$ cat src/rtl/bcd_display_scanner.sv
// Time-multiplexed scan controller for a common-cathode 7-segment display.
// Drives one BCD nibble and one digit enable per slot from a double-buffered value.
module bcd_display_scanner #(
  parameter int NUM_DIGITS  = 4,
  parameter int PRESCALE    = 1000,
  parameter int DEAD_CYCLES = 1
) (
  input  logic                    clk,
  input  logic                    rst_n,
  input  logic                    load,
  input  logic [4*NUM_DIGITS-1:0] digits_in,
  input  logic                    blank_lz,
  output logic [3:0]              bcd,
  output logic [NUM_DIGITS-1:0]   digit_en,
  output logic                    frame_start,
  output logic                    pending,
  output logic                    err
);

  localparam int PW = $clog2(PRESCALE);
  localparam int SW = (NUM_DIGITS > 2) ? $clog2(NUM_DIGITS) : 1;

  localparam logic [PW-1:0] PRESC_LAST = PW'(PRESCALE - 1);
  localparam logic [PW-1:0] DEAD_LIM   = PW'(DEAD_CYCLES);
  localparam logic [SW-1:0] SLOT_LAST  = SW'(NUM_DIGITS - 1);

  logic [PW-1:0]           presc;
  logic [SW-1:0]           slot;
  logic [4*NUM_DIGITS-1:0] active;
  logic [4*NUM_DIGITS-1:0] shadow;
  logic                    run;
  logic                    boundary;

  logic [NUM_DIGITS-1:0]   invalid;
  logic [NUM_DIGITS-1:0]   lz_blank;
  logic                    zero_above;
  logic [3:0]              nib;
  logic                    cur_blank;

  // run holds the scan at slot 0 / presc 0 for one edge after reset release,
  // so the first registered cycle carries frame_start like any other frame.
  assign boundary = run && (presc == PRESC_LAST) && (slot == SLOT_LAST);

  // NOTE: state registers use non-blocking assignments so every flop samples
  // the pre-edge values of its neighbours, independent of statement order.
  always_ff @(posedge clk or negedge rst_n) begin
    if (!rst_n) begin
      presc       <= '0;
      slot        <= '0;
      active      <= '0;
      shadow      <= '0;
      pending     <= 1'b0;
      frame_start <= 1'b0;
      run         <= 1'b0;
    end else begin
      run         <= 1'b1;
      frame_start <= !run || boundary;

      if (run) begin
        if (presc == PRESC_LAST) begin
          presc <= '0;
          slot  <= (slot == SLOT_LAST) ? '0 : slot + SW'(1);
        end else begin
          presc <= presc + PW'(1);
        end
      end

      if (boundary) begin
        if (load) begin
          active  <= digits_in;
          pending <= 1'b0;
        end else if (pending) begin
          active  <= shadow;
          pending <= 1'b0;
        end
      end else if (load) begin
        shadow  <= digits_in;
        pending <= 1'b1;
      end
    end
  end

  // Scan digits from the most significant down so zero_above means
  // "this nibble and every nibble above it are zero".
  // NOTE: every variable written here gets a default first, so no path can
  // leave it holding a previous value and infer a latch.
  always_comb begin
    invalid    = '0;
    lz_blank   = '0;
    zero_above = 1'b1;
    for (int i = NUM_DIGITS - 1; i >= 0; i--) begin
      zero_above  = zero_above && (active[4*i +: 4] == 4'd0);
      invalid[i]  = active[4*i +: 4] > 4'd9;
      lz_blank[i] = blank_lz && (i != 0) && zero_above;
    end
  end

  always_comb begin
    nib       = 4'd0;
    cur_blank = 1'b0;
    for (int i = 0; i < NUM_DIGITS; i++) begin
      if (slot == SW'(i)) begin
        nib       = active[4*i +: 4];
        cur_blank = invalid[i] || lz_blank[i];
      end
    end
  end

  assign bcd      = cur_blank ? 4'd0 : nib;
  assign digit_en = (!run || (presc < DEAD_LIM) || cur_blank)
                    ? '0 : (NUM_DIGITS'(1) << slot);
  assign err      = |invalid;

endmodule

$ cat config.mk
export PLATFORM = asap7
export DESIGN_NAME = bcd_display_scanner
export DESIGN_NICKNAME = d
export VERILOG_FILES = /design/src/rtl/bcd_display_scanner.sv
export SDC_FILE = /design/constraint.sdc
export NUM_CORES = 1
export LEC_CHECK = 0
export BUFFER_PORTS_ARGS = -buffer_cell BUFx4_ASAP7_75t_R
export CAP_MARGIN = 20
export CORE_ASPECT_RATIO = 1.2
export CORE_UTILIZATION = 30
export CORNER = WC
export DETAILED_ROUTE_END_ITERATION = 12
export GPL_TIMING_DRIVEN = 0
export PLACE_DENSITY = 0.51
export SLEW_MARGIN = 25
export SYNTH_ARGS = -nofsm -noshare
export SYNTH_HDL_FRONTEND = slang
export SYNTH_SLANG_ARGS = --single-unit
$ cat constraint.sdc
# times in ps, capacitances in fF
create_clock -name clk -period 1290 [get_ports clk]
set_input_delay 193.5 -clock clk [delete_from_list [all_inputs] [get_ports clk]]
set_output_delay 193.5 -clock clk [all_outputs]
set_load 2 [all_outputs]
==> results of run 1 <==
-- per-stage QoR --
stage          hold slack, ps  cells  area [µm²]  utilization  power (µW)
2_1_floorplan             104    315        41.1            -        54.7
3_5_place_dp              111    435        46.8        0.371        59.5
6_report                  109    443        47.6        0.378        78.0
3_3_place_gp              110    435        46.8        0.371        59.3
5_1_grt                   112    443        47.6        0.378        81.4
4_1_cts                   110    443        47.6        0.378        78.9
-- cells in the mapped netlist --
cell type	instances	area, µm²
OA211x2	7	0.816
OR4x1	4	0.408
XOR2x2	4	0.642
AOI21x1	18	2.10
OR2x2	7	0.612
NAND2x1	8	0.700
TIEHIx1	1	0.0437
OR5x1	3	0.350
AND2x2	6	0.525
XNOR2x2	3	0.481
AO21x1	40	3.50
BUFx6f	1	0.146
OR3x1	3	0.262
INVx1	15	0.656
NOR2x1	21	1.84
DFFASRHQNx1	47	17.8
OR2x6	1	0.175
OAI21x1	24	2.80
OA21x2	19	1.94
AND5x1	3	0.350
BUFx2	13	0.948
BUFx3	5	0.437
AND3x1	4	0.350
AND4x1	11	1.12
-- power breakdown --
part,switching [µW],internal [µW],leakage (µW)
sequential,5.79,33.1,0.115
combinational,7.97,11.3,0.329
clock,10.2,9.20,0.0144
-- final cells by class --
| type | count | share of cell area |
|---|---|---|
| multi-input combinational | 186 | 0.398 |
| sequential | 47 | 0.374 |
| timing repair buffer | 30 | 0.0643 |
| tap | 90 | 0.0551 |
| tie | 48 | 0.0441 |
| buffer | 19 | 0.0321 |
| clock buffer | 8 | 0.0181 |
| inverter | 15 | 0.0138 |
-- registers in the layout (all words and copies together), names as in the netlist --
register and cells:
active 16, frame_start 1, pending 1, presc 10
run 1, shadow 16, slot 2
-- how the worst min path moves through the flow --
stage	from	to	slack, ps	cells past startpoint
5_1_grt	shadow[3]$_DFFE_PN0P_	shadow[3]$_DFFE_PN0P_	112	2
6_report	active[0]$_DFFE_PN0P_	active[0]$_DFFE_PN0P_	109	2
3_5_place_dp	shadow[1]$_DFFE_PN0P_	shadow[1]$_DFFE_PN0P_	111	2
3_3_place_gp	shadow[14]$_DFFE_PN0P_	shadow[14]$_DFFE_PN0P_	110	2
2_1_floorplan	active[4]$_DFFE_PN0P_	active[4]$_DFFE_PN0P_	104	2
4_1_cts	active[0]$_DFFE_PN0P_	active[0]$_DFFE_PN0P_	110	2
-- critical path: cells and delay by family (launching register included) --
kind	cells	cell delay, ps
compound gates	1	62
flops	1	96
simple gates	1	67
buf+inv	4	217
-- logic make-up after synthesis --
| kind of cell | Yosys count | share of synthesized area |
|---|---|---|
| buffers and inverters | 34 | 0.0561 |
| DFF | 47 | 0.457 |
| and+or+nand+nor | 71 | 0.172 |
| other | 1 | 0.00112 |
| AOI/OAI and AO/OA | 108 | 0.286 |
| xor gates and xnor gates | 7 | 0.0288 |
-- layer usage --
metal | GRT usage | up-vias
M1 | - | 1058
M2 | 0.124 | 1532
M4 | 0.0126 | 18
M6 | 0 | 0
M3 | 0.101 | 110
M5 | 0.0190 | 0
M7 | 0 | -
==> flow_summary.toml, run 1 <==
[route]
drt_wl_total_um = 761
drcViolationCount = 0
top_layer = "M5"
routed-wl-m4_um = 52
post_drt_wl_per_cell_um = 1.72
drt-m2-wl_um = 308
viasPerCell = 6.14
drtPass1Iterations = 4
drtIter0Drc = 75
num_vias = 2718
wl_m3_um = 373
ant_nets = 0

[die]
dieArea_um2 = 180
rows = 45
fp.dieW_um = 12.4
io_pins = 31
fp.dieH_um = 14.5
start_util = 0.310
coreArea_um2 = 126

[clock_tree]
cts_max_level = 2
cts_setup_buffers = 0
root_buffer = "BUFx4"
cts.clk_slew.worst_paths_ps = 37
cts_inserted_buffers = 5
clock_sinks = 47
clkLatencyLatePin_ps = 83
cts_tree = "done"
cts_buffer_depth = 2
ctsResizeCount = 0
hold_buffers = 0

[placed_design]
gp_congestion = 0.507
port_buffers = 30
place_ws_ps = 626
dp_hpwl_um = 576

[global_routing]
gr-total-overflow = 0
grt.total_usage = 0.0524
grt_pass1_vias = 2441
grt_pass1_wl_mm = 1.21
grt_max_degree = 48

[power]
power_density_nw_per_um2 = 1640
ir_drop_mv = 0.397
p_leak_uw = 0.458

[setup_path]
cp_max_fo = 10
cpMostUsedCell = "BUFx2"
setup.worst_path.end = "digit_en[2]"
r2r_cells = 6
crit_type = "reg -> out"
reg2reg_slack_ps = 799
worstReg2RegEnd = "shadow[10]$_DFFE_PN0P_"
worstPathArrival_ps = 525
cp_slowest_cell = "DFFASRHQNx1"
end_kind = "output pin"
cp-startpoint = "slot[0]$_DFFE_PN0P_"
cpPeakStageDelay_ps = 96
r2r_start = "presc[0]$_DFFE_PN0P_"
path_cells = "BUFx2 > BUFx2 > INVx1 > AO21x1 > AND5x1 > BUFx4"
cp.required_ps = 1097
cp-start-kind = "flop"

[sta]
rsz0062_at_grt = "false"
tightest_slew_ps = 177
tns_ps = 0
hold_viol = 0
slew_violations = 0
fin_crit_ps = 719
min_period_over_period = 0.557
layout_setup_ws_ps = 571
max_slew_margin = 0.447
setup_viol_count_final = 0
skew_ps = 5.73
fmax_mhz = 1390

[cells_and_area]
fill_cells = 646
syn_to_final_growth_pct = 22.0
layout_common_cells = "TIEHIx1, DFFASRHQNx1, AO21x1"
num-nets-final = 372
multi_input_area_um2 = 19.0
register_area_um2 = 17.8
drive_gt1_frac = 0.295
antenna_cells = 0
final_common_cell = "TIEHIx1"

[yosys]
synth_area_um2 = 39.0
synth_cells = 268
ys_seq_area_frac = 0.457
avgSynthCellArea_um2 = 0.146
ys_seq_elements = 47
synth_cell_types = 24
synth_warnings = 1

[run_status]
status = "complete, no violations"

[flow_run]
cap_viol_max_count = 0

[min_path]
min_path_type = "reg -> reg"
Power figures use the tool's default switching activity.
==> inputs of run 2 (changes only) <==
--- a/config.mk
+++ b/config.mk
@@ -5,6 +5,7 @@
 export SDC_FILE = /design/constraint.sdc
 export NUM_CORES = 1
 export LEC_CHECK = 0
+export ABC_AREA = 1
 export BUFFER_PORTS_ARGS = -buffer_cell BUFx4_ASAP7_75t_R
 export CAP_MARGIN = 20
 export CORE_ASPECT_RATIO = 1.2
==> constraint.sdc (replaced) <==
# times in ps, capacitances in fF
create_clock -name clk -period 680 [get_ports clk]
set_input_delay 102 -clock clk [delete_from_list [all_inputs] [get_ports clk]]
set_output_delay 102 -clock clk [all_outputs]
set_load 2 [all_outputs]
==> flow_summary.toml, run 2 <==
[die]
io_pins = 31
start_util = 0.307
fp.dieH_um = 15.2
fp.dieW_um = 13.0
dieArea_um2 = 197
rows = 48
coreArea_um2 = 141

[global_routing]
grt_pass1_vias = 2731
gr-total-overflow = 0
grt_max_degree = 48
grt_pass1_wl_mm = 1.35
grt.total_usage = 0.0536

[setup_path]
crit_type = "reg -> out"
r2r_start = "presc[6]$_DFFE_PN0P_"
worstPathArrival_ps = 503
cp-start-kind = "flop"
crit_family = "simple AND/OR/NAND/NOR gates"
critPathBufInv = 1
end_kind = "output pin"
cp_max_fo = 6
cp.required_ps = 578
cp-startpoint = "slot[0]$_DFFE_PN0P_"
cpPeakStageDelay_ps = 132
cp_slowest_cell = "DFFASRHQNx1"
path_cells = "AND2x2 > AND2x2 > AOI21x1 > OAI21x1 > NOR2x1 > NAND2x1 > NOR2x1 > BUFx4"

[placed_design]
gp_congestion = 0.536
dp_hpwl_um = 630
port_buffers = 29
place_ws_ps = 168

[route]
post_drt_wl_per_cell_um = 1.67
drtPass1Iterations = 3
num_vias = 2762
ant_nets = 0
drt_wl_total_um = 810
drtIter0Drc = 56
drcViolationCount = 0
viasPerCell = 5.71

[sta]
tns_ps = 0
fmax_mhz = 1650
hold_slack_ps = 46.9
slew_violations = 0
min_period_over_period = 0.890
skew_ps = 5.50
setup_viol_count_final = 0
hold_viol = 0
rsz0062_at_grt = "false"
tightest_slew_ps = 175
fin_crit_ps = 605
max_slew_margin = 0.453
layout_setup_ws_ps = 74.8

[clock_tree]
root_buffer = "BUFx4"
cts_tree = "done"
clkLatencyLatePin_ps = 83
cts_setup_buffers = 0
clock_sinks = 47
cts.clk_slew.worst_paths_ps = 39
cts_max_level = 2
cts_buffer_depth = 2
hold_buffers = 0
cts_inserted_buffers = 5
ctsResizeCount = 0

[cells_and_area]
syn_to_final_growth_pct = 20.1
antenna_cells = 0
final_common_cell = "TIEHIx1"
top_regs = "active (16), shadow (16), presc (10)"
multi_input_area_um2 = 22.7
fill_cells = 732
drive_gt1_frac = 0.265
layout_common_cells = "TIEHIx1, DFFASRHQNx1, AO21x1"
register_area_um2 = 17.8
num-nets-final = 408

[yosys]
async_reset_ff_frac = 1.00
ys.flop_type = "DFFASRHQNx1"
synth_area_um2 = 43.4
ys_seq_elements = 47
synth_most_common_cell = "DFFASRHQNx1"
synthTopCellsByCount = "DFFASRHQNx1, AO21x1, OAI21x1"
synth_cell_types = 33
synth_cells = 305
yosysTopAreaCell = "DFFASRHQNx1"
ys_seq_area_frac = 0.411
synth_warnings = 1
yosysTopAreaCellShare = 0.411
synth_area_leaders = "DFFASRHQNx1, OAI21x1, AO21x1"
avgSynthCellArea_um2 = 0.142

[power]
ir_drop_mv = 0.946
power_density_nw_per_um2 = 2660
p_leak_uw = 0.534

[flow_run]
cap_viol_max_count = 0

[min_path]
min_path_type = "in -> async"

[run_status]
status = "complete, no violations"
run 2: metal layers:
layer | routed length [µm] | global-route usage | vias up
M7 | 0 | 0 | -
M6 | 0 | 0 | 0
M5 | 21 | 0.0172 | 0
M4 | 38 | 0.0117 | 16
M3 | 401 | 0.105 | 78
M2 | 349 | 0.127 | 1567
M1 | - | - | 1101
run 2: worst register-to-register path, delay by kind of cell (launching register included):
| family | cells | stage delay (ps) |
|---|---|---|
| AND/OR/NAND/NOR | 5 | 161 |
| AO/OA/AOI/OAI | 1 | 72 |
| buffers and inverters | 1 | 64 |
| flip-flops | 1 | 118 |
run 2: per-stage QoR:
| step | area [µm²] | util | cells | power, µW |
|---|---|---|---|---|
| 2_1_floorplan | 45.4 | - | 352 | 92.9 |
| 3_3_place_gp | 51.2 | 0.362 | 477 | 101 |
| 3_5_place_dp | 51.2 | 0.362 | 477 | 101 |
| 4_1_cts | 52.1 | 0.368 | 484 | 140 |
| 5_1_grt | 52.1 | 0.368 | 484 | 144 |
| 6_report | 52.1 | 0.368 | 484 | 139 |
run 2: kinds of logic (layout without fill, tap and decap cells):
logic type / Yosys count / count (layout) / synth area share
other cells: 1 / 48 / 0.00101
xor+xnor: 4 / 4 / 0.0148
compound gates: 91 / 91 / 0.223
buf+inv: 49 / 85 / 0.0646
flops: 47 / 47 / 0.411
simple gates: 113 / 113 / 0.285
run 2: where the power goes:
part | total, µW | internal, µW | switching, µW | leakage (µW)
logic | 37.9 | 18.2 | 19.3 | 0.418
clock network | 39.0 | 19.1 | 19.9 | 0.0158
registers | 61.7 | 54.5 | 7.11 | 0.101
total | 139 | 91.8 | 46.3 | 0.534
run 2: cell type report:
cell class,instances,share of cell area
plain buffers,11,0.0207
clock buffers,7,0.0171
inverters,38,0.0330
multi-input cells,208,0.436
flip-flops and latches,47,0.342
well taps,96,0.0538
tie cells,48,0.0403
repair buffers,29,0.0568
run 2: worst paths after layout:
path / to / slack, ps / cells after the start
max in group asynchronous: presc[5]$_DFFE_PN0P_ / 585 / 1
hold / removal: shadow[10]$_DFFE_PN0P_ / 47 / 1
setup / recovery: digit_en[2] / 75 / 8
min in group clk: shadow[1]$_DFFE_PN0P_ / 57 / 3
hold reg to reg: shadow[2]$_DFFE_PN0P_ / 96 / 2
setup reg to reg: shadow[14]$_DFFE_PN0P_ / 240 / 7
